This run uses the ASAP7 PDK with modified .lib files. The gates' delay, capacitance and power values were changed, so the results differ from those of the original ASAP7. The other PDK files (.lef, .gds, wire RC) are unchanged.

[src/rtl/alu_arbiter_if.sv]
`default_nettype none
// ============================================================================
// Module   : alu_arbiter_if
// Purpose  : Bundles the two requester ports, the shared 8-bit ALU port and
//            the result/status outputs of alu_arbiter.
// Ports    : requester N (N=0,1): IN_reqN, IN_opN[3:0], IN_aN/IN_bN[15:0],
//            OUT_gntN, OUT_doneN
//            ALU side: OUT_data_a/b[7:0], OUT_ALU_OP[3:0], OUT_carry_out,
//            IN_S[7:0], IN_carry_in, IN_zero
//            status: OUT_result[15:0], OUT_zero, OUT_neg, OUT_less_than,
//            OUT_busy
//            modport slave = arbiter view, modport master = environment view.
// Revision : 1.0  initial release
// ============================================================================
interface alu_arbiter_if;
  logic        IN_req0, IN_req1;
  logic [3:0]  IN_op0, IN_op1;
  logic [15:0] IN_a0, IN_b0, IN_a1, IN_b1;
  logic [7:0]  IN_S;
  logic        IN_carry_in;
  logic        IN_zero;
  logic [7:0]  OUT_data_a, OUT_data_b;
  logic [3:0]  OUT_ALU_OP;
  logic        OUT_carry_out;
  logic        OUT_gnt0, OUT_gnt1;
  logic        OUT_done0, OUT_done1;
  logic [15:0] OUT_result;
  logic        OUT_zero, OUT_neg, OUT_less_than;
  logic        OUT_busy;

  modport slave (
    input  IN_req0, IN_req1, IN_op0, IN_op1, IN_a0, IN_b0, IN_a1, IN_b1,
           IN_S, IN_carry_in, IN_zero,
    output OUT_data_a, OUT_data_b, OUT_ALU_OP, OUT_carry_out,
           OUT_gnt0, OUT_gnt1, OUT_done0, OUT_done1,
           OUT_result, OUT_zero, OUT_neg, OUT_less_than, OUT_busy
  );

  modport master (
    output IN_req0, IN_req1, IN_op0, IN_op1, IN_a0, IN_b0, IN_a1, IN_b1,
           IN_S, IN_carry_in, IN_zero,
    input  OUT_data_a, OUT_data_b, OUT_ALU_OP, OUT_carry_out,
           OUT_gnt0, OUT_gnt1, OUT_done0, OUT_done1,
           OUT_result, OUT_zero, OUT_neg, OUT_less_than, OUT_busy
  );
endinterface
`default_nettype wire

[src/rtl/alu_arbiter.sv]
`default_nettype none
// ============================================================================
// Module   : alu_arbiter
// Purpose  : Round-robin arbiter between two requesters sharing an external
//            8-bit ALU. Each 16-bit operation runs as low byte then high byte
//            (IDLE -> LO -> HI -> DONE), one operation every 4 cycles.
// Ports    : IN_clk  - clock, rising edge
//            IN_rst  - asynchronous active-high reset
//            bus     - alu_arbiter_if.slave (requests, ALU port, results)
// Params   : RR_INIT - requester that wins the first contention after reset
// Revision : 1.0  initial release
// ============================================================================
module alu_arbiter #(
  parameter bit RR_INIT = 1'b0
) (
  input  wire logic     IN_clk,
  input  wire logic     IN_rst,
  alu_arbiter_if.slave  bus
);

  localparam logic [3:0] c_OP_ADD = 4'hA;
  localparam logic [3:0] c_OP_SUB = 4'hB;
  localparam logic [3:0] c_OP_AND = 4'hC;
  localparam logic [3:0] c_OP_OR  = 4'hD;
  localparam logic [3:0] c_OP_CMP = 4'hE;

  typedef enum logic [1:0] {IDLE = 2'd0, LO = 2'd1, HI = 2'd2, DONE = 2'd3} state_t;

  state_t      r_state;
  logic        r_last;      // requester served last; the other one wins a tie
  logic        r_owner;
  logic [3:0]  r_op;
  logic [7:0]  r_a_hi, r_b_hi;
  logic [7:0]  r_res_lo, r_res_hi;
  logic        r_zero_lo, r_zero_all, r_lt;

  logic        w_win;
  logic [3:0]  w_op;
  logic [15:0] w_a, w_b;
  logic        w_win_ok, w_op_ok;

  function automatic logic f_op_ok(input logic [3:0] op);
    return (op >= c_OP_ADD) && (op <= c_OP_CMP);
  endfunction

  always_comb begin
    w_win = 1'b0;
    if (bus.IN_req0 && bus.IN_req1) w_win = ~r_last;
    else if (bus.IN_req1)           w_win = 1'b1;
    w_op     = w_win ? bus.IN_op1 : bus.IN_op0;
    w_a      = w_win ? bus.IN_a1  : bus.IN_a0;
    w_b      = w_win ? bus.IN_b1  : bus.IN_b0;
    w_win_ok = f_op_ok(w_op);
    w_op_ok  = f_op_ok(r_op);
  end

  always_ff @(posedge IN_clk or posedge IN_rst) begin
    if (IN_rst) begin
      r_state           <= IDLE;
      r_last            <= ~RR_INIT;
      r_owner           <= 1'b0;
      r_op              <= 4'h0;
      r_a_hi            <= 8'h00;
      r_b_hi            <= 8'h00;
      r_res_lo          <= 8'h00;
      r_res_hi          <= 8'h00;
      r_zero_lo         <= 1'b0;
      r_zero_all        <= 1'b0;
      r_lt              <= 1'b0;
      bus.OUT_data_a    <= 8'h00;
      bus.OUT_data_b    <= 8'h00;
      bus.OUT_ALU_OP    <= 4'h0;
      bus.OUT_carry_out <= 1'b0;
      bus.OUT_gnt0      <= 1'b0;
      bus.OUT_gnt1      <= 1'b0;
      bus.OUT_done0     <= 1'b0;
      bus.OUT_done1     <= 1'b0;
      bus.OUT_result    <= 16'h0000;
      bus.OUT_zero      <= 1'b0;
      bus.OUT_neg       <= 1'b0;
      bus.OUT_less_than <= 1'b0;
      bus.OUT_busy      <= 1'b0;
    end else begin
      bus.OUT_gnt0  <= 1'b0;
      bus.OUT_gnt1  <= 1'b0;
      bus.OUT_done0 <= 1'b0;
      bus.OUT_done1 <= 1'b0;
      case (r_state)
        IDLE: begin
          if (bus.IN_req0 || bus.IN_req1) begin
            r_owner      <= w_win;
            r_op         <= w_op;
            r_a_hi       <= w_a[15:8];
            r_b_hi       <= w_b[15:8];
            bus.OUT_gnt0 <= ~w_win;
            bus.OUT_gnt1 <= w_win;
            bus.OUT_busy <= 1'b1;
            // Unknown opcodes still run the full sequence but never touch the ALU.
            if (w_win_ok) begin
              bus.OUT_data_a    <= w_a[7:0];
              bus.OUT_data_b    <= w_b[7:0];
              bus.OUT_ALU_OP    <= w_op;
              bus.OUT_carry_out <= (w_op == c_OP_SUB) || (w_op == c_OP_CMP);
            end
            r_state <= LO;
          end
        end
        LO: begin
          r_res_lo  <= bus.IN_S;
          r_zero_lo <= bus.IN_zero;
          if (w_op_ok) begin
            bus.OUT_data_a    <= r_a_hi;
            bus.OUT_data_b    <= r_b_hi;
            bus.OUT_ALU_OP    <= r_op;
            // Low-byte carry/borrow chains into the high byte for arithmetic.
            bus.OUT_carry_out <= (r_op == c_OP_AND || r_op == c_OP_OR) ? 1'b0 : bus.IN_carry_in;
          end
          r_state <= HI;
        end
        HI: begin
          r_res_hi          <= bus.IN_S;
          r_zero_all        <= r_zero_lo & bus.IN_zero;
          r_lt              <= (r_op == c_OP_CMP) & ~bus.IN_carry_in;
          bus.OUT_data_a    <= 8'h00;
          bus.OUT_data_b    <= 8'h00;
          bus.OUT_ALU_OP    <= 4'h0;
          bus.OUT_carry_out <= 1'b0;
          r_state           <= DONE;
        end
        DONE: begin
          if (w_op_ok) begin
            bus.OUT_result    <= {r_res_hi, r_res_lo};
            bus.OUT_zero      <= r_zero_all;
            bus.OUT_neg       <= r_res_hi[7];
            bus.OUT_less_than <= r_lt;
          end else begin
            bus.OUT_result    <= 16'h0000;
            bus.OUT_zero      <= 1'b1;
            bus.OUT_neg       <= 1'b0;
            bus.OUT_less_than <= 1'b0;
          end
          bus.OUT_done0 <= ~r_owner;
          bus.OUT_done1 <= r_owner;
          r_last        <= r_owner;
          bus.OUT_busy  <= 1'b0;
          r_state       <= IDLE;
        end
        default: r_state <= IDLE;
      endcase
    end
  end

endmodule
`default_nettype wire

[src/flat_wrapper.sv]
// flat-port wrapper written by rule: the top's interface ports become plain ports
module alu_arbiter_flat 
#(
  parameter bit RR_INIT = 1'b0
)
  (IN_clk, IN_rst, bus_IN_req0, bus_IN_req1, bus_IN_op0, bus_IN_op1, bus_IN_a0, bus_IN_b0, bus_IN_a1, bus_IN_b1, bus_IN_S, bus_IN_carry_in, bus_IN_zero, bus_OUT_data_a, bus_OUT_data_b, bus_OUT_ALU_OP, bus_OUT_carry_out, bus_OUT_gnt0, bus_OUT_gnt1, bus_OUT_done0, bus_OUT_done1, bus_OUT_result, bus_OUT_zero, bus_OUT_neg, bus_OUT_less_than, bus_OUT_busy);
  alu_arbiter_if bus_i ();
  input  wire logic IN_clk;
  input  wire logic IN_rst;
  input wire logic [$bits(bus_i.IN_req0)-1:0] bus_IN_req0;
  input wire logic [$bits(bus_i.IN_req1)-1:0] bus_IN_req1;
  input wire logic [$bits(bus_i.IN_op0)-1:0] bus_IN_op0;
  input wire logic [$bits(bus_i.IN_op1)-1:0] bus_IN_op1;
  input wire logic [$bits(bus_i.IN_a0)-1:0] bus_IN_a0;
  input wire logic [$bits(bus_i.IN_b0)-1:0] bus_IN_b0;
  input wire logic [$bits(bus_i.IN_a1)-1:0] bus_IN_a1;
  input wire logic [$bits(bus_i.IN_b1)-1:0] bus_IN_b1;
  input wire logic [$bits(bus_i.IN_S)-1:0] bus_IN_S;
  input wire logic [$bits(bus_i.IN_carry_in)-1:0] bus_IN_carry_in;
  input wire logic [$bits(bus_i.IN_zero)-1:0] bus_IN_zero;
  output wire logic [$bits(bus_i.OUT_data_a)-1:0] bus_OUT_data_a;
  output wire logic [$bits(bus_i.OUT_data_b)-1:0] bus_OUT_data_b;
  output wire logic [$bits(bus_i.OUT_ALU_OP)-1:0] bus_OUT_ALU_OP;
  output wire logic [$bits(bus_i.OUT_carry_out)-1:0] bus_OUT_carry_out;
  output wire logic [$bits(bus_i.OUT_gnt0)-1:0] bus_OUT_gnt0;
  output wire logic [$bits(bus_i.OUT_gnt1)-1:0] bus_OUT_gnt1;
  output wire logic [$bits(bus_i.OUT_done0)-1:0] bus_OUT_done0;
  output wire logic [$bits(bus_i.OUT_done1)-1:0] bus_OUT_done1;
  output wire logic [$bits(bus_i.OUT_result)-1:0] bus_OUT_result;
  output wire logic [$bits(bus_i.OUT_zero)-1:0] bus_OUT_zero;
  output wire logic [$bits(bus_i.OUT_neg)-1:0] bus_OUT_neg;
  output wire logic [$bits(bus_i.OUT_less_than)-1:0] bus_OUT_less_than;
  output wire logic [$bits(bus_i.OUT_busy)-1:0] bus_OUT_busy;
  assign bus_i.IN_req0 = bus_IN_req0;
  assign bus_i.IN_req1 = bus_IN_req1;
  assign bus_i.IN_op0 = bus_IN_op0;
  assign bus_i.IN_op1 = bus_IN_op1;
  assign bus_i.IN_a0 = bus_IN_a0;
  assign bus_i.IN_b0 = bus_IN_b0;
  assign bus_i.IN_a1 = bus_IN_a1;
  assign bus_i.IN_b1 = bus_IN_b1;
  assign bus_i.IN_S = bus_IN_S;
  assign bus_i.IN_carry_in = bus_IN_carry_in;
  assign bus_i.IN_zero = bus_IN_zero;
  assign bus_OUT_data_a = bus_i.OUT_data_a;
  assign bus_OUT_data_b = bus_i.OUT_data_b;
  assign bus_OUT_ALU_OP = bus_i.OUT_ALU_OP;
  assign bus_OUT_carry_out = bus_i.OUT_carry_out;
  assign bus_OUT_gnt0 = bus_i.OUT_gnt0;
  assign bus_OUT_gnt1 = bus_i.OUT_gnt1;
  assign bus_OUT_done0 = bus_i.OUT_done0;
  assign bus_OUT_done1 = bus_i.OUT_done1;
  assign bus_OUT_result = bus_i.OUT_result;
  assign bus_OUT_zero = bus_i.OUT_zero;
  assign bus_OUT_neg = bus_i.OUT_neg;
  assign bus_OUT_less_than = bus_i.OUT_less_than;
  assign bus_OUT_busy = bus_i.OUT_busy;
  alu_arbiter #(.RR_INIT(RR_INIT)) u_core (.IN_clk(IN_clk), .IN_rst(IN_rst), .bus(bus_i));
endmodule
[config.mk]
export PLATFORM = asap7
export DESIGN_NAME = alu_arbiter_flat
export DESIGN_NICKNAME = d
export VERILOG_FILES = /design/src/rtl/alu_arbiter_if.sv /design/src/rtl/alu_arbiter.sv /design/src/flat_wrapper.sv
export SDC_FILE = /design/constraint.sdc
export NUM_CORES = 1
export LEC_CHECK = 0
export ABC_AREA = 1
export BUFFER_PORTS_ARGS = -buffer_cell BUFx2_ASAP7_75t_R
export CELL_PAD_IN_SITES_DETAIL_PLACEMENT = 0
export CELL_PAD_IN_SITES_GLOBAL_PLACEMENT = 2
export CORE_MARGIN = 0.5
export CORE_UTILIZATION = 32
export CORNER = TC
export CTS_CLUSTER_DIAMETER = 15
export CTS_CLUSTER_SIZE = 40
export DETAILED_ROUTE_END_ITERATION = 8
export PLACE_DENSITY = 0.8
export SLEW_MARGIN = 20
export SYNTH_ARGS = -nofsm -noshare
export SYNTH_HDL_FRONTEND = slang
export SYNTH_SLANG_ARGS = --single-unit
export TC_NLDM_LIB_FILES = /design/modified/asap7sc7p5t_AO_RVT_TT_nldm_211120.lib /design/modified/asap7sc7p5t_INVBUF_RVT_TT_nldm_220122.lib /design/modified/asap7sc7p5t_OA_RVT_TT_nldm_211120.lib /design/modified/asap7sc7p5t_SIMPLE_RVT_TT_nldm_211120.lib /design/modified/asap7sc7p5t_SEQ_RVT_TT_nldm_220123.lib
[constraint.sdc]
# times in ps, capacitances in fF
create_clock -name IN_clk -period 620 [get_ports IN_clk]
set_input_delay 93 -clock IN_clk [delete_from_list [all_inputs] [get_ports IN_clk]]
set_output_delay 93 -clock IN_clk [all_outputs]
set_load 10 [all_outputs]
[asap7_excerpts/config.mk]
# Excerpt of asap7/config.mk
# A value set with ?= is a default, which the design's own settings replace.
export DONT_USE_CELLS          = *x1p*_ASAP7* *xp*_ASAP7*
export DONT_USE_CELLS          += SDF* ICG*
export IO_PLACER_H             ?= M4
export IO_PLACER_V             ?= M5
export PLACE_DENSITY ?= 0.60
export MIN_ROUTING_LAYER       ?= M2
export MIN_CLK_ROUTING_LAYER   ?= M4
export MAX_ROUTING_LAYER       ?= M7
[asap7_excerpts/tech.lef]
# Excerpt of asap7/lef/asap7_tech_1x_201209.lef
LAYER M2
  TYPE ROUTING ;
  DIRECTION HORIZONTAL ;
  WIDTH 0.018 ;
  PITCH 0.045 0.036 ;
END M2
LAYER M3
  TYPE ROUTING ;
  DIRECTION VERTICAL ;
  PITCH 0.036 ;
  WIDTH 0.018 ;
END M3
LAYER M4
  TYPE ROUTING ;
  DIRECTION HORIZONTAL ;
  PITCH 0.048 ;
  WIDTH 0.024 ;
END M4
LAYER M5
  TYPE ROUTING ;
  DIRECTION VERTICAL ;
  PITCH 0.048 ;
  WIDTH 0.024 ;
END M5
LAYER M6
  TYPE ROUTING ;
  DIRECTION HORIZONTAL ;
  PITCH 0.064 ;
  WIDTH 0.032 ;
END M6
LAYER M7
  TYPE ROUTING ;
  DIRECTION VERTICAL ;
  PITCH 0.064 ;
  WIDTH 0.032 ;
  TYPE ROUTING ;
  DIRECTION VERTICAL ;
END M7
# Excerpt of asap7/lef/asap7sc7p5t_28_R_1x_220121a.lef
SITE asap7sc7p5t
  CLASS CORE ;
  SIZE 0.054 BY 0.270 ;
END asap7sc7p5t
[asap7_excerpts/setRC.tcl]
# Excerpt of asap7/setRC.tcl
# Resistance in kohm and capacitance in fF, per um of wire. Final timing uses extracted values instead.
set_layer_rc -layer M2 -resistance 4.62311E-02 -capacitance 1.84542E-01
set_layer_rc -layer M3 -resistance 3.63251E-02 -capacitance 1.53955E-01
set_layer_rc -layer M4 -resistance 2.03083E-02 -capacitance 1.89434E-01
set_layer_rc -layer M5 -resistance 1.93005E-02 -capacitance 1.71593E-01
set_layer_rc -layer M6 -resistance 1.18619E-02 -capacitance 1.76146E-01
set_layer_rc -layer M7 -resistance 1.25311E-02 -capacitance 1.47030E-01
set_wire_rc -signal -resistance 3.23151E-02 -capacitance 1.73323E-01
set_wire_rc -clock -resistance 5.13971E-02 -capacitance 1.44549E-01
[asap7_excerpts/modified/cells.lib]
/* modified .lib (not the original values) */
/* Excerpt of the modified library that the flow read. Cells: for some kinds of gate, the type with
   the most total area after synthesis of the first run. Some cells of the worst setup path after
   synthesis of the first run are included. Some of that path's arcs have their delay table, with
   only the index points near the path's slews and loads. Where several tables fit an arc's edges,
   the slowest sets its delay; tables that set no delay on this path are left out. The other tables
   are samples, cut to their first index points. Units and nominal conditions, the same in each
   file, are given once. Everything else is left out. */
/* /design/modified/asap7sc7p5t_AO_RVT_TT_nldm_211120.lib (modified) */
library (asap7sc7p5t_AO_RVT_TT_nldm_211120) {
  delay_model : table_lookup;
  capacitive_load_unit (1,ff);
  leakage_power_unit : "1pW";
  time_unit : "1ps";
  voltage_unit : "1V";
  input_threshold_pct_fall : 50;
  input_threshold_pct_rise : 50;
  nom_voltage : 0.7;
  output_threshold_pct_fall : 50;
  output_threshold_pct_rise : 50;
  slew_lower_threshold_pct_fall : 10;
  slew_lower_threshold_pct_rise : 10;
  slew_upper_threshold_pct_fall : 90;
  slew_upper_threshold_pct_rise : 90;
  lu_table_template (delay_template_7x7_x1) {
    variable_1 : input_net_transition;
    variable_2 : total_output_net_capacitance;
  }
  cell (AO21x1_ASAP7_75t_R) {
    area : 0.08748;
    leakage_power () {
      value : 61.8798;
    }
    pin (Y) {
      direction : output;
      function : "(A1 * A2) + (B)";
      max_capacitance : 46.08;
    }
    pin (A1) {
      direction : input;
      capacitance : 0.589387;
    }
    pin (A2) {
      direction : input;
      capacitance : 0.604221;
    }
    pin (B) {
      direction : input;
      capacitance : 0.604981;
    }
  }
  cell (AOI21x1_ASAP7_75t_R) {
    area : 0.11664;
    pin (Y) {
      direction : output;
      function : "(!A1 * !B) + (!A2 * !B)";
      max_capacitance : 23.04;
      timing () {
        related_pin : "B";
        timing_sense : negative_unate;
        timing_type : combinational;
        when : "(A1 * !A2)";
        cell_fall (delay_template_7x7_x1) {
          index_1 ("20, 40");
          index_2 ("2.88, 5.76");
          values ( \
            "32.0344, 45.3505", \
            "42.8441, 58.7845" \
          );
        }
      }
    }
    pin (A1) {
      direction : input;
      capacitance : 1.17927;
    }
    pin (A2) {
      direction : input;
      capacitance : 1.02109;
    }
    pin (B) {
      direction : input;
      capacitance : 1.20243;
    }
  }
}
/* /design/modified/asap7sc7p5t_INVBUF_RVT_TT_nldm_220122.lib (modified) */
library (asap7sc7p5t_INVBUF_RVT_TT_nldm_211120) {
  lu_table_template (delay_template_7x7_x1) {
    variable_1 : input_net_transition;
    variable_2 : total_output_net_capacitance;
  }
  power_lut_template (power_template_7x7_x1) {
    variable_1 : input_transition_time;
    variable_2 : total_output_net_capacitance;
  }
  cell (BUFx2_ASAP7_75t_R) {
    area : 0.0729;
    leakage_power () {
      value : 66.8487;
    }
    pin (Y) {
      direction : output;
      function : "A";
      max_capacitance : 92.16;
      timing () {
        related_pin : "A";
        timing_sense : positive_unate;
        timing_type : combinational;
        cell_rise (delay_template_7x7_x1) {
          index_1 ("20, 40, 80");
          index_2 ("11.52, 23.04");
          values ( \
            "71.0158, 108.763", \
            "80.3169, 117.967", \
            "92.7813, 130.52" \
          );
        }
      }
    }
    pin (A) {
      direction : input;
      capacitance : 0.710591;
    }
  }
  cell (INVx1_ASAP7_75t_R) {
    area : 0.04374;
    leakage_power () {
      value : 31.7185;
    }
    pin (Y) {
      direction : output;
      function : "!A";
      max_capacitance : 46.08;
      timing () {
        related_pin : "A";
        timing_sense : negative_unate;
        timing_type : combinational;
        cell_fall (delay_template_7x7_x1) {
          index_1 ("20, 40, 80");
          index_2 ("1.44, 2.88");
          values ( \
            "18.189, 25.0263", \
            "24.2387, 33.4332", \
            "32.2563, 45.1474" \
          );
        }
      }
      internal_power () {
        related_pin : "A";
        rise_power (power_template_7x7_x1) {
          index_1 ("5, 10");
          index_2 ("0.72, 1.44");
          values ( \
            "0.124008, 0.127252", \
            "0.118562, 0.121623" \
          );
        }
      }
    }
    pin (A) {
      direction : input;
      capacitance : 0.799707;
    }
  }
}
/* /design/modified/asap7sc7p5t_OA_RVT_TT_nldm_211120.lib (modified) */
library (asap7sc7p5t_OA_RVT_TT_nldm_211120) {
  lu_table_template (delay_template_7x7_x1) {
    variable_1 : input_net_transition;
    variable_2 : total_output_net_capacitance;
  }
  power_lut_template (power_template_7x7_x1) {
    variable_1 : input_transition_time;
    variable_2 : total_output_net_capacitance;
  }
  cell (OAI21x1_ASAP7_75t_R) {
    area : 0.11664;
    leakage_power () {
      value : 79.8484;
    }
    pin (Y) {
      direction : output;
      function : "(!A1 * !A2) + (!B)";
      max_capacitance : 46.08;
      timing () {
        related_pin : "A1";
        timing_sense : negative_unate;
        timing_type : combinational;
        cell_fall (delay_template_7x7_x1) {
          index_1 ("80, 160, 320");
          index_2 ("0.72, 1.44, 2.88");
          values ( \
            "23.2452, 29.1425, 38.7448", \
            "28.6603, 36.8419, 49.6986", \
            "34.4032, 45.5782, 63.2266" \
          );
        }
      }
      internal_power () {
        related_pin : "B";
        when : "(!A1 * A2)";
        rise_power (power_template_7x7_x1) {
          index_1 ("5, 10");
          index_2 ("0.72, 1.44");
          values ( \
            "0.224411, 0.226821", \
            "0.217874, 0.222239" \
          );
        }
      }
    }
    pin (A1) {
      direction : input;
      capacitance : 1.17914;
    }
    pin (A2) {
      direction : input;
      capacitance : 1.00965;
    }
    pin (B) {
      direction : input;
      capacitance : 1.32573;
    }
  }
}
/* /design/modified/asap7sc7p5t_SIMPLE_RVT_TT_nldm_211120.lib (modified) */
library (asap7sc7p5t_SIMPLE_RVT_TT_nldm_211120) {
  lu_table_template (delay_template_7x7_x1) {
    variable_1 : input_net_transition;
    variable_2 : total_output_net_capacitance;
  }
  cell (AND2x2_ASAP7_75t_R) {
    area : 0.08748;
    leakage_power () {
      value : 134.807;
    }
    pin (Y) {
      direction : output;
      function : "(A * B)";
      max_capacitance : 92.16;
      timing () {
        related_pin : "A";
        timing_sense : positive_unate;
        timing_type : combinational;
        cell_rise (delay_template_7x7_x1) {
          index_1 ("5, 10");
          index_2 ("1.44, 2.88");
          values ( \
            "32.3756, 38.3457", \
            "34.3938, 40.3458" \
          );
        }
      }
    }
    pin (A) {
      direction : input;
      capacitance : 0.657323;
    }
    pin (B) {
      direction : input;
      capacitance : 0.715798;
    }
  }
  cell (NAND2x1_ASAP7_75t_R) {
    area : 0.08748;
    pin (Y) {
      direction : output;
      function : "(!A) + (!B)";
      max_capacitance : 46.08;
      timing () {
        related_pin : "A";
        timing_sense : negative_unate;
        timing_type : combinational;
        cell_rise (delay_template_7x7_x1) {
          index_1 ("20, 40, 80");
          index_2 ("0.72, 1.44, 2.88");
          values ( \
            "20.9484, 24.9435, 32.7022", \
            "28.3709, 33.676, 42.7531", \
            "38.8243, 46.3472, 58.4563" \
          );
        }
      }
    }
    pin (A) {
      direction : input;
      capacitance : 1.13871;
    }
    pin (B) {
      direction : input;
      capacitance : 1.13888;
    }
  }
  cell (NAND3x1_ASAP7_75t_R) {
    area : 0.16038;
    leakage_power () {
      value : 65.5122;
    }
    pin (Y) {
      direction : output;
      function : "(!A) + (!B) + (!C)";
      max_capacitance : 46.08;
    }
    pin (A) {
      direction : input;
      capacitance : 1.48762;
    }
    pin (B) {
      direction : input;
      capacitance : 1.44938;
    }
    pin (C) {
      direction : input;
      capacitance : 1.3892;
    }
  }
  cell (NOR2x1_ASAP7_75t_R) {
    area : 0.08748;
    leakage_power () {
      value : 51.6996;
    }
    pin (Y) {
      direction : output;
      function : "(!A * !B)";
      max_capacitance : 46.08;
      timing () {
        related_pin : "B";
        timing_sense : negative_unate;
        timing_type : combinational;
        cell_rise (delay_template_7x7_x1) {
          index_1 ("80, 160, 320");
          index_2 ("2.88, 5.76");
          values ( \
            "58.4443, 83.5088", \
            "76.334, 109.618", \
            "98.5454, 143.606" \
          );
        }
      }
    }
    pin (A) {
      direction : input;
      capacitance : 1.1015;
    }
    pin (B) {
      direction : input;
      capacitance : 1.1189;
    }
  }
  cell (OR3x1_ASAP7_75t_R) {
    area : 0.08748;
    leakage_power () {
      value : 79.0292;
    }
    pin (Y) {
      direction : output;
      function : "(A) + (B) + (C)";
      max_capacitance : 46.08;
      timing () {
        related_pin : "A";
        timing_sense : positive_unate;
        timing_type : combinational;
        cell_rise (delay_template_7x7_x1) {
          index_1 ("5, 10, 20");
          index_2 ("0.72, 1.44, 2.88");
          values ( \
            "15.3004, 18.8197, 25.5078", \
            "17.2275, 20.7401, 27.4388", \
            "20.5337, 24.0549, 30.7609" \
          );
        }
      }
    }
    pin (A) {
      direction : input;
      capacitance : 0.780792;
    }
    pin (B) {
      direction : input;
      capacitance : 0.730042;
    }
    pin (C) {
      direction : input;
      capacitance : 0.730419;
    }
  }
  cell (TIEHIx1_ASAP7_75t_R) {
    area : 0.04374;
    leakage_power () {
      value : 0.622551;
    }
    pin (H) {
      direction : output;
      function : "1";
    }
  }
}
/* /design/modified/asap7sc7p5t_SEQ_RVT_TT_nldm_220123.lib (modified) */
library (asap7sc7p5t_SEQ_RVT_TT_nldm_220123) {
  lu_table_template (delay_template_7x7) {
    variable_1 : input_net_transition;
    variable_2 : total_output_net_capacitance;
  }
  power_lut_template (passive_power_template_7x1) {
    variable_1 : input_transition_time;
  }
  cell (DFFASRHQNx1_ASAP7_75t_R) {
    area : 0.37908;
    leakage_power () {
      value : 190.446;
    }
    pin (QN) {
      direction : output;
      function : "IQN";
      max_capacitance : 46.08;
      timing () {
        related_pin : "CLK";
        timing_sense : non_unate;
        timing_type : rising_edge;
        cell_fall (delay_template_7x7) {
          index_1 ("5, 10");
          index_2 ("5.76, 11.52");
          values ( \
            "107.258, 136.006", \
            "109.558, 138.312" \
          );
        }
      }
    }
    pin (CLK) {
      direction : input;
      capacitance : 0.527705;
      internal_power () {
        when : "(!D * !RESETN * !SETN * !QN)";
        rise_power (passive_power_template_7x1) {
          index_1 ("5, 10, 20");
          values ( \
            "0.226962, 0.224492, 0.220344" \
          );
        }
      }
    }
    pin (D) {
      direction : input;
      capacitance : 0.640314;
    }
    pin (RESETN) {
      direction : input;
      capacitance : 0.843361;
    }
    pin (SETN) {
      direction : input;
      capacitance : 1.23057;
    }
    ff (IQN,IQNN) {
      clear : "!SETN";
      clocked_on : "CLK";
      next_state : "!D";
      preset : "!RESETN";
    }
  }
}
The following results are with the modified .lib, not the original.
Yosys cells after proc, flatten, opt, wreduce, memory -nomap -nowiden
Cells that the tools add are included.

Bits in registers: 88. Input bits: 86. Output and inout port bits: 45. Word-level logic and storage cells: 93.

Magnitude comparators: 4. Equality and inequality tests: 11. Mux-type cells: 36. Bitwise gates (word level): 6. Reduce and logical (&&, ||, !) cells: 12.

Operator list (count): two-way mux 16 bit (3); two-way mux 8 bit (6); one-hot mux 8 bit (3 select lines) (2); equality test 4 bit, second input constant (5); two-way mux 1 bit (16); two-way mux 4 bit (4); one-hot mux 4 bit (3 select lines) (1); >= comparator 4 bit, second input constant (2); <= comparator 4 bit, second input constant (2); one-hot mux 2 bit (4 select lines) (1); != test 2 x 1 -> 1 bit, second input constant (3); equality test 2 bit, second input constant (2); inverter 1 bit (4); AND reduction 2 bit (2); AND reduction 4 bit (1); logical AND 1 bit (3); logical OR 1 bit (3); one-hot mux 1 bit (3 select lines) (1); nonzero test 3 bit (1); AND 1 bit (2); equality test 2 x 1 -> 1 bit, second input constant (1); zero test 2 bit (1); two-way mux 2 bit (1); one-hot mux 1 bit (2 select lines) (1); nonzero test 2 bit (1).

Depth between registers and ports, before layout
Gate-level depths: netlist of the first run.

Depth in word-level cells: 8. Depth in mapped cells: 11. Gate-level depth less buffers: 9.

Least setup slack after synthesis of the first run
No wires, ideal clock.

Path type: flip-flop to flip-flop. Start: reg u_core.r_state[1]. End: reg, netlist name u_core.bus.OUT_ALU_OP[0]. Setup time: 35.5 ps. Data arrival time: 487.5 ps. Path slack: 97.0 ps. Stages on the path, launching flop included: 9. Buffers on the path: 1. Clock period less this slack: 523.0 ps. Cells stage by stage: DFFASRHQNx1 > NOR2x1 > INVx1 > NAND2x1 > AOI21x1 > INVx1 > BUFx2 > OAI21x1 > NAND2x2.

Word-level cells in the longest chain between the ends: 3.

Ends and longest elaborated chain: from (decl) (RTL line alu_arbiter.sv:29) `state_t r_state;`; from (signal assigned) (RTL line alu_arbiter.sv:59) `r_state <= IDLE;`; from (signal assigned) (RTL line alu_arbiter.sv:105) `r_state <= LO;`; from (signal assigned) (RTL line alu_arbiter.sv:118) `r_state <= HI;`; equality test 2 x 1 -> 1 bit (tied with other cells) (RTL line alu_arbiter.sv:88) `case (r_state)`; != test 2 x 1 -> 1 bit (no line) or nonzero test 3 bit (tied branches); AND reduction 4 bit (no line).

Parallel ways exist; a longest one is shown, timed or not. A chain may end at the register's enable or synchronous reset.

Final worst setup path of the first run
Start: reg u_core.r_last. End: reg u_core.r_b_hi[7].

Word-level cells in the longest chain between the ends: 3.

Ends and longest elaborated chain: from (decl) (RTL line alu_arbiter.sv:30) `logic r_last;`; from (signal assigned) (RTL line alu_arbiter.sv:60) `r_last <= ~RR_INIT;`; from (signal assigned) (RTL line alu_arbiter.sv:144) `r_last <= r_owner;`; inverter 1 bit (RTL line alu_arbiter.sv:48) `if (bus.IN_req0 && bus.IN_req1) w_win = ~r_last;`; two-way mux 1 bit (RTL line alu_arbiter.sv:48); two-way mux 16 bit (RTL line alu_arbiter.sv:52) `w_b = w_win ? bus.IN_b1 : bus.IN_b0;`; to (signal assigned) (RTL line alu_arbiter.sv:94) `r_b_hi <= w_b[15:8];`; to (decl) (RTL line alu_arbiter.sv:33) `logic [7:0] r_a_hi, r_b_hi;`.

Every way passes these cells.

Use of the excerpt's cells after synthesis of the first run
Instances and area: DFFASRHQNx1 (count 87, area 32.980 µm²); OAI21x1 (count 47, area 5.482 µm²); INVx1 (count 102, area 4.461 µm²); NAND3x1 (count 25, area 4.010 µm²); NOR2x1 (count 33, area 2.887 µm²); AO21x1 (count 32, area 2.799 µm²); NAND2x1 (count 28, area 2.449 µm²); OR3x1 (count 21, area 1.837 µm²); AND2x2 (count 20, area 1.750 µm²); BUFx2 (count 22, area 1.604 µm²); AOI21x1 (count 3, area 0.350 µm²); TIEHIx1 (count 1, area 0.044 µm²); types not in the excerpt (10) (count 82, area 11.037 µm²); total (count 503, area 71.690 µm²).

Cell delays on the worst setup path before layout of the first run
No wires, ideal clock.

Path type: flip-flop to flip-flop. Launch clock arrival: 0.0 ps.

Arcs: DFFASRHQNx1 (pins CLK to QN, transitions rise to fall, slew at the input 0.0 ps, load capacitance 6.46 fF, arc delay 108.4 ps); NOR2x1 (pins B to Y, transitions fall to rise, slew at the input 80.8 ps, load capacitance 3.29 fF, arc delay 62.2 ps); INVx1 (pins A to Y, transitions rise to fall, slew at the input 78.6 ps, load capacitance 2.52 fF, arc delay 41.5 ps); NAND2x1 (pins A to Y, transitions fall to rise, slew at the input 46.8 ps, load capacitance 1.20 fF, arc delay 34.0 ps); AOI21x1 (pins B to Y, transitions rise to fall, slew at the input 34.9 ps, load capacitance 3.61 fF, arc delay 44.0 ps); INVx1 (pins A to Y, transitions fall to rise, slew at the input 79.3 ps, load capacitance 2.60 fF, arc delay 49.7 ps); BUFx2 (pins A to Y, transitions rise to rise, slew at the input 57.7 ps, load capacitance 11.79 fF, arc delay 86.7 ps); OAI21x1 (pins A1 to Y, transitions rise to fall, slew at the input 91.5 ps, load capacitance 2.35 fF, arc delay 36.6 ps); NAND2x2 (pins B to Y, transitions fall to rise, slew at the input 62.3 ps, load capacitance 0.64 fF, arc delay 24.5 ps).

Data arrival time: 487.5 ps. Data required time: 584.5 ps. Path slack: 97.0 ps.

The following results are with the modified .lib, not the original.
==> out/results.ini, run 1 <==
[synth]
yosysWarningCount=1
synth_area_leader_cell=DFFASRHQNx1
synth_top_area_share_pct=46.0
postSynthCellCount=503
syn_area_per_cell_um2=0.143
ys_top_cells_by_area=DFFASRHQNx1 46%, OAI21x1 7.6%, INVx1 6.2%, NAND3x1 5.6%, NAND2x2 4.5%
syn_area_um2=71.7
ys_ff_latch=87
synth_cell_types=22
ys_seq_area_share_pct=46.0

[power_and_ir_drop]
seqPwrFrac_pct=28.9
power_frac_clock_pct=8.7
peakVddDrop_mv=2.85
power_leakage_nw=34.4
power_density_mw_per_mm2=10800
p_sw_uw=565
p_int_uw=404
p_comb_share_pct=62.4
switching_share_pct=58.3

[placed_design]
hpwl_mm=1.18
port_buffers=130
gp_congestion=0.555
place_area_um2=86.8
dp_cells=811

[route]
wl_per_cell_um=1.81
top_layer_used=M5
dr.pass1.iters=3
route.m4.wl_um=92
drc=0
routed-wl-m3_um=713
viasPerCell=6.07
num_vias=5107
drt_wl_total_mm=1.53
drt_iter0_markers=61
drtAntennaViolNets=0
wl_m2_um=636

[sta]
fin_crit_sh_pct=93.0
drv_slew=0
slew-limit-headroom_pct=34.8
max_clock_freq_ghz=1.73
finalCriticalPeriod_ps=577
tightestPinTransition_ps=209
grt_setup_unrepaired=no
final.setup.tns_ps=0
setup_violations=0
final_hold_viol_count=0
skew_ps=9.97

[finish]
antenna_cells=0
final_design_area_no_fill_um2=90.0
drive_gt1_share_pct=31.7
synthToLayoutAreaGrowth_pct=25.5
fin_nets=815
mostFrequentLayoutCell=BUFx2
layout_common_cells=144 x BUFx2, 99 x INVx1, 87 x DFFASRHQNx1, 87 x TIEHIx1, 47 x OAI21x1
instances_no_fill=842

[global_route]
grt_pass1_wl_mm=2.47
grt.total_usage_pct=7.50
overflow=0
grt_max_degree=69
grt_pass1_vias=5014

[setup_path]
worstReg2RegEnd=u_core.r_b_hi[7]
reg2reg_slack_ps=43
setup.worst_path.start_class=register
critPathArrivalTime_ps=689
crit_fanout=31
crit_end=u_core.r_b_hi[7]
crit_required_ps=733
crit_start=u_core.r_last
critPathKind=reg -> reg
cp-end-kind=register
reg2reg_from=u_core.r_last
worstRegToRegCells=5

[clocking]
htree_levels=3
clock_sinks=87
cts_buffers=9
cts_max_path_buffers=2
cts_tree=built
clockRootBuffer=BUFx4
clk_pin_slew_worst_paths_ps=47
clkLatencyLatePin_ps=123

[die]
initial_core_util_pct=32.4
die-area_um2=255
pin_count=131
rows=55
die_x_um=16.0
core_um2=221
fp.dieH_um=16.0

[run_status]
outcome=finished, final reports clean

[hold_path]
hold_path_class=in -> reg

[flow_run]
cap_violations=0

state kept, by name, summed over array words and instances (netlist names), 2 cells and up:
signal,cells
u_core.r_a_hi,8
u_core.bus.OUT_ALU_OP,4
u_core.r_op,4
u_core.r_res_lo,8
u_core.r_b_hi,8
u_core.bus.OUT_data_a,8
u_core.bus.OUT_data_b,8
u_core.r_state,2
u_core.bus.OUT_result,15
u_core.r_res_hi,8
timing repair:
item                                    4_1_cts  5_1_grt
hold endpoints to repair                      5        6
endpoints found under the setup margin       16        0
gates resized for setup                       1        0
hold buffers                                  5        7
setup buffers                                 0        0
worst max-delay path, stage by stage, from the launching register on:
cell and delay [ps]:
DFFASRHQNx1 98, OAI21x1 55, BUFx3 80, INVx2 103
NOR2x2 122, AO221x1 103
power groups by stage:
stage	clock network, mW	logic (mW)	registers, mW
final	0.0840	0.605	0.281
after floorplan	0	0.531	0.277
after global routing	0.0903	0.634	0.286
after CTS	0.0855	0.608	0.281
after global placement	0	0.601	0.286
after detailed placement	0	0.606	0.287
cells by family (layout without fill, tap and decap cells):
logic type | Yosys count | count (layout) | share of synthesized area, %
flops | 87 | 87 | 46.0
compound gates | 128 | 128 | 20.8
buf+inv | 133 | 276 | 10.0
other cells | 1 | 87 | 0.0610
simple gates | 154 | 154 | 23.1
Yosys cell counts:
master	count
NAND2x1	28
OR3x1	21
AO21x1	32
BUFx2	22
OAI22x1	20
INVx1	102
NOR2x1	33
AO221x1	16
OR2x2	2
AOI21x1	3
NAND3x1	25
AND3x1	2
BUFx6f	6
BUFx3	2
INVx2	1
AND2x2	20
DFFASRHQNx1	87
NAND2x2	22
OA21x2	10
OAI21x1	47
TIEHIx1	1
OR4x1	1
worst min path at each step:
stage | start | end | slack [ps] | cells past startpoint
finish | bus_IN_a0[8] | u_core.r_a_hi[0] | 11 | 2
global placement | u_core.bus.OUT_result[11] | u_core.bus.OUT_result[11] | 81 | 1
floorplan | u_core.r_lt | u_core.r_lt | 78 | 1
CTS | bus_IN_S[6] | u_core.r_res_lo[6] | 0.2 | 2
global route | bus_IN_a0[12] | u_core.r_a_hi[4] | 1 | 2
detailed placement | u_core.r_lt | u_core.r_lt | 81 | 1
routing by layer:
layer,track usage [%],up-vias
M7,0,-
M6,0,0
M5,3.15,0
M4,2.09,108
M3,13.9,236
M2,17.9,2792
M1,-,1971
through the flow:
step | hold slack [ps] | util, % | setup slack [ps] | power [mW]
detailed placement | 81.3 | 39.2 | -71.2 | 0.892
global route | 1.23 | 40.7 | 21.8 | 1.01
floorplan | 77.9 | - | 97.0 | 0.809
finish | 11.4 | 40.7 | 43.3 | 0.969
CTS | 0.179 | 40.0 | 43.8 | 0.974
global placement | 80.5 | 39.2 | -53.6 | 0.887
area by class of cell:
type                            count  area (µm²)
Clock buffer                       11        1.06
Fill cell                        1169         131
Inverter                          103        4.59
Tap cell                          110        3.21
Timing Repair Buffer              159        12.6
Multi-Input combinational cell    282        31.6
Sequential cell                    87        33.0
Clock inverter                      3       0.219
Tie cell                           87        3.81
(Power assumes the default switching activity.)
==> inputs of run 2 (changes only) <==
--- a/config.mk
+++ b/config.mk
@@ -5,17 +5,16 @@
 export SDC_FILE = /design/constraint.sdc
 export NUM_CORES = 1
 export LEC_CHECK = 0
-export ABC_AREA = 1
 export BUFFER_PORTS_ARGS = -buffer_cell BUFx2_ASAP7_75t_R
 export CELL_PAD_IN_SITES_DETAIL_PLACEMENT = 0
 export CELL_PAD_IN_SITES_GLOBAL_PLACEMENT = 2
 export CORE_MARGIN = 0.5
-export CORE_UTILIZATION = 32
+export CORE_UTILIZATION = 33
 export CORNER = TC
 export CTS_CLUSTER_DIAMETER = 15
 export CTS_CLUSTER_SIZE = 40
 export DETAILED_ROUTE_END_ITERATION = 8
-export PLACE_DENSITY = 0.8
+export PLACE_DENSITY_LB_ADDON = 0.1
 export SLEW_MARGIN = 20
 export SYNTH_ARGS = -nofsm -noshare
 export SYNTH_HDL_FRONTEND = slang
The following results are with the modified .lib, not the original.
==> out/results.ini, run 2 <==
[clocking]
clkLatencyLatePin_ps=126  ; was 123 ps
cts_tree=built  ; unchanged
clock_sinks=87  ; unchanged
htree_levels=3  ; unchanged
post_cts_resized=0  ; was 1
cts_buffers=9  ; unchanged
clockRootBuffer=BUFx4  ; unchanged
cts_max_path_buffers=2  ; unchanged
clk_pin_slew_worst_paths_ps=54  ; was 47 ps

[die]
die-area_um2=250  ; was 255 µm²
rows=54  ; was 55
initial_core_util_pct=33.7  ; was 32.4%
die_x_um=15.8  ; was 16.0 µm
pin_count=131  ; unchanged
fp.dieH_um=15.8  ; was 16.0 µm
core_um2=215  ; was 221 µm²

[sta]
final_hold_viol_count=0  ; unchanged
skew_ps=9.62  ; was 9.97 ps
grt_setup_unrepaired=no  ; unchanged
fin_crit_sh_pct=96.1  ; was 93.0%
slew-limit-headroom_pct=34.2  ; was 34.8%
drv_slew=0  ; unchanged
tightestPinTransition_ps=211  ; was 209 ps
setup_ws_ps=23.9  ; was 43.3 ps
finalCriticalPeriod_ps=596  ; was 577 ps
final.setup.tns_ps=0  ; unchanged
setup_violations=0  ; unchanged
max_clock_freq_ghz=1.68  ; was 1.73 GHz

[finish]
drive_gt1_share_pct=42.7  ; was 31.7%
layout_common_cells=140 x BUFx2, 87 x DFFASRHQNx1, 87 x TIEHIx1  ; was 144 x BUFx2, 99 x INVx1, 87 x DFFASRHQNx1, 87 x TIEHIx1, 47 x OAI21x1
mostFrequentLayoutCell=BUFx2  ; unchanged
fin_nets=763  ; was 815
antenna_cells=0  ; unchanged
max_flop_register=u_core.bus.OUT_result  ; unchanged
fill_cells=1180  ; was 1169
largest_reg_flops=15  ; unchanged
synthToLayoutAreaGrowth_pct=24.6  ; was 25.5%

[flow_run]
cap_violations=0  ; unchanged

[global_route]
grt.total_usage_pct=8.48  ; was 7.50%
grt_pass1_wl_mm=2.63  ; was 2.47 mm
grt_pass1_vias=5098  ; was 5014
overflow=0  ; unchanged
grt_max_degree=65  ; was 69

[synth]
synth.most_common_cell=DFFASRHQNx1  ; was INVx1
syn_area_um2=72.4  ; was 71.7 µm²
dominantRegCellSynth=DFFASRHQNx1  ; unchanged
synthTopCellsByCount=87 x DFFASRHQNx1, 69 x INVx1, 39 x OA21x2, 29 x BUFx2  ; was 102 x INVx1, 87 x DFFASRHQNx1, 47 x OAI21x1, 33 x NOR2x1, 32 x AO21x1
synth_area_leader_cell=DFFASRHQNx1  ; unchanged
syn_area_per_cell_um2=0.159  ; was 0.143 µm²
ys_ff_latch=87  ; unchanged
ys_seq_area_share_pct=45.5  ; was 46.0%
postSynthCellCount=456  ; was 503
synthArstFlopShare_pct=100  ; unchanged
yosysWarningCount=1  ; unchanged
synth_top_area_share_pct=45.5  ; was 46.0%
synth_cell_types=36  ; was 22
ys_top_cells_by_area=DFFASRHQNx1 46%, OA21x2 5.5%, AO211x2 5.2%, AOI221x1 4.5%, INVx1 4.2%  ; was DFFASRHQNx1 46%, OAI21x1 7.6%, INVx1 6.2%, NAND3x1 5.6%, NAND2x2 4.5%

[route]
wl_per_cell_um=2.16  ; was 1.81 µm
drt_iter0_markers=142  ; was 61
top_layer_used=M5  ; unchanged
drt_wl_total_mm=1.71  ; was 1.53 mm
routed-wl-m3_um=809  ; was 713 µm
drc=0  ; unchanged
drtAntennaViolNets=0  ; unchanged
route.m4.wl_um=118  ; was 92 µm
wl_m2_um=722  ; was 636 µm
num_vias=5387  ; was 5107
viasPerCell=6.82  ; was 6.07
dr.pass1.iters=2  ; was 3

[setup_path]
reg2reg_slack_ps=24  ; was 43 ps
crit_fanout=25  ; was 31
cp_cell_sequence=AND2x2 > NAND2x2 > NOR2x2 > BUFx6f > AO222x2  ; was OAI21x1 > BUFx3 > INVx2 > NOR2x2 > AO221x1
crit_required_ps=740  ; was 733 ps
critPathArrivalTime_ps=716  ; was 689 ps
setup.worst_path.start_class=register  ; unchanged
cp-end-kind=register  ; unchanged
slowest_delay_ps=147  ; was 122 ps
cp_slowest_cell=DFFASRHQNx1  ; was NOR2x2
critPathKind=reg -> reg  ; unchanged

[power_and_ir_drop]
power_leakage_nw=31.9  ; was 34.4 nW
power_density_mw_per_mm2=11500  ; was 10800 mW/mm²
peakVddDrop_mv=2.50  ; was 2.85 mV

[placed_design]
port_buffers=130  ; unchanged
gp_congestion=0.558  ; was 0.555
hpwl_mm=1.27  ; was 1.18 mm
pre_cts_slack_ps=6.84  ; was -71.2 ps

[hold_path]
hold_path_class=in -> async  ; was in -> reg

[run_status]
outcome=finished, final reports clean  ; unchanged

[run 2: stage by stage]
stage	instance area [µm²]	hold slack [ps]	cells	total power, mW	utilization, %
after floorplan	76.2	77.1	542	0.855	-
after global placement	86.7	79.8	758	0.936	40.3
after detailed placement	87.0	80.4	761	0.941	40.5
after CTS	89.6	6.43	787	1.04	41.7
after global routing	90.3	0.522	790	1.08	42.0
final	90.3	9.30	790	1.04	42.0
[run 2: report_power, final]
part | total (mW) | internal (mW) | switching [mW]
registers | 0.301 | 0.238 | 0.0634
clock network | 0.102 | 0.0262 | 0.0761
logic | 0.633 | 0.196 | 0.436
[run 2: area by class of cell]
cell class	count	area (µm²)	share of cell area (%)
tie cells	87	3.81	4.22
flip-flops and latches	87	33.0	36.5
clock buffers	9	0.919	1.02
clock inverters	7	0.919	1.02
well taps	108	3.15	3.49
repair buffers	163	12.7	14.1
multi-input cells	258	32.6	36.1
inverters	71	3.19	3.54
[run 2: final timing paths]
| kind | startpoint | cells past startpoint | to |
|---|---|---|---|
| worst max-delay path | u_core.r_state[1] | 5 | u_core.r_a_hi[2] |
| worst min-delay path | IN_rst | 3 | u_core.bus.OUT_data_a[4] |
| worst max register to register | u_core.r_state[1] | 5 | u_core.r_a_hi[2] |
| worst min register to register | u_core.r_zero_all | 1 | u_core.r_zero_all |
| max in group asynchronous | IN_rst | 5 | u_core.bus.OUT_busy |
| min in group IN_clk | bus_IN_b1[15] | 2 | u_core.r_b_hi[7] |
[run 2: layer usage]
metal	up-vias	GRT usage (%)
M1	2000	-
M5	0	2.03
M4	76	2.55
M6	0	0
M7	-	0
M3	279	16.3
M2	3032	20.8
[run 2: worst max-delay path, delay by kind of cell, from the launching register on]
kind            cells  cell delay, ps
simple gates        3             276
flops               1             147
compound gates      1              92
buf+inv             1              60
[run 2: logic make-up after synthesis]
kind of cell / Yosys count / synth area share (%)
compound gates: 185 / 35.2
xor+xnor: 3 / 0.664
flops: 87 / 45.5
other cells: 1 / 0.0604
buf+inv: 110 / 9.48
simple gates: 70 / 9.12
[run 2: timing repair]
| item | 4_1_cts | 5_1_grt |
|---|---|---|
| endpoints found under the hold margin | 17 | 12 |
| setup endpoints to repair | 16 | 0 |
| setup buffers | 1 | 0 |
| hold buffers | 9 | 1 |
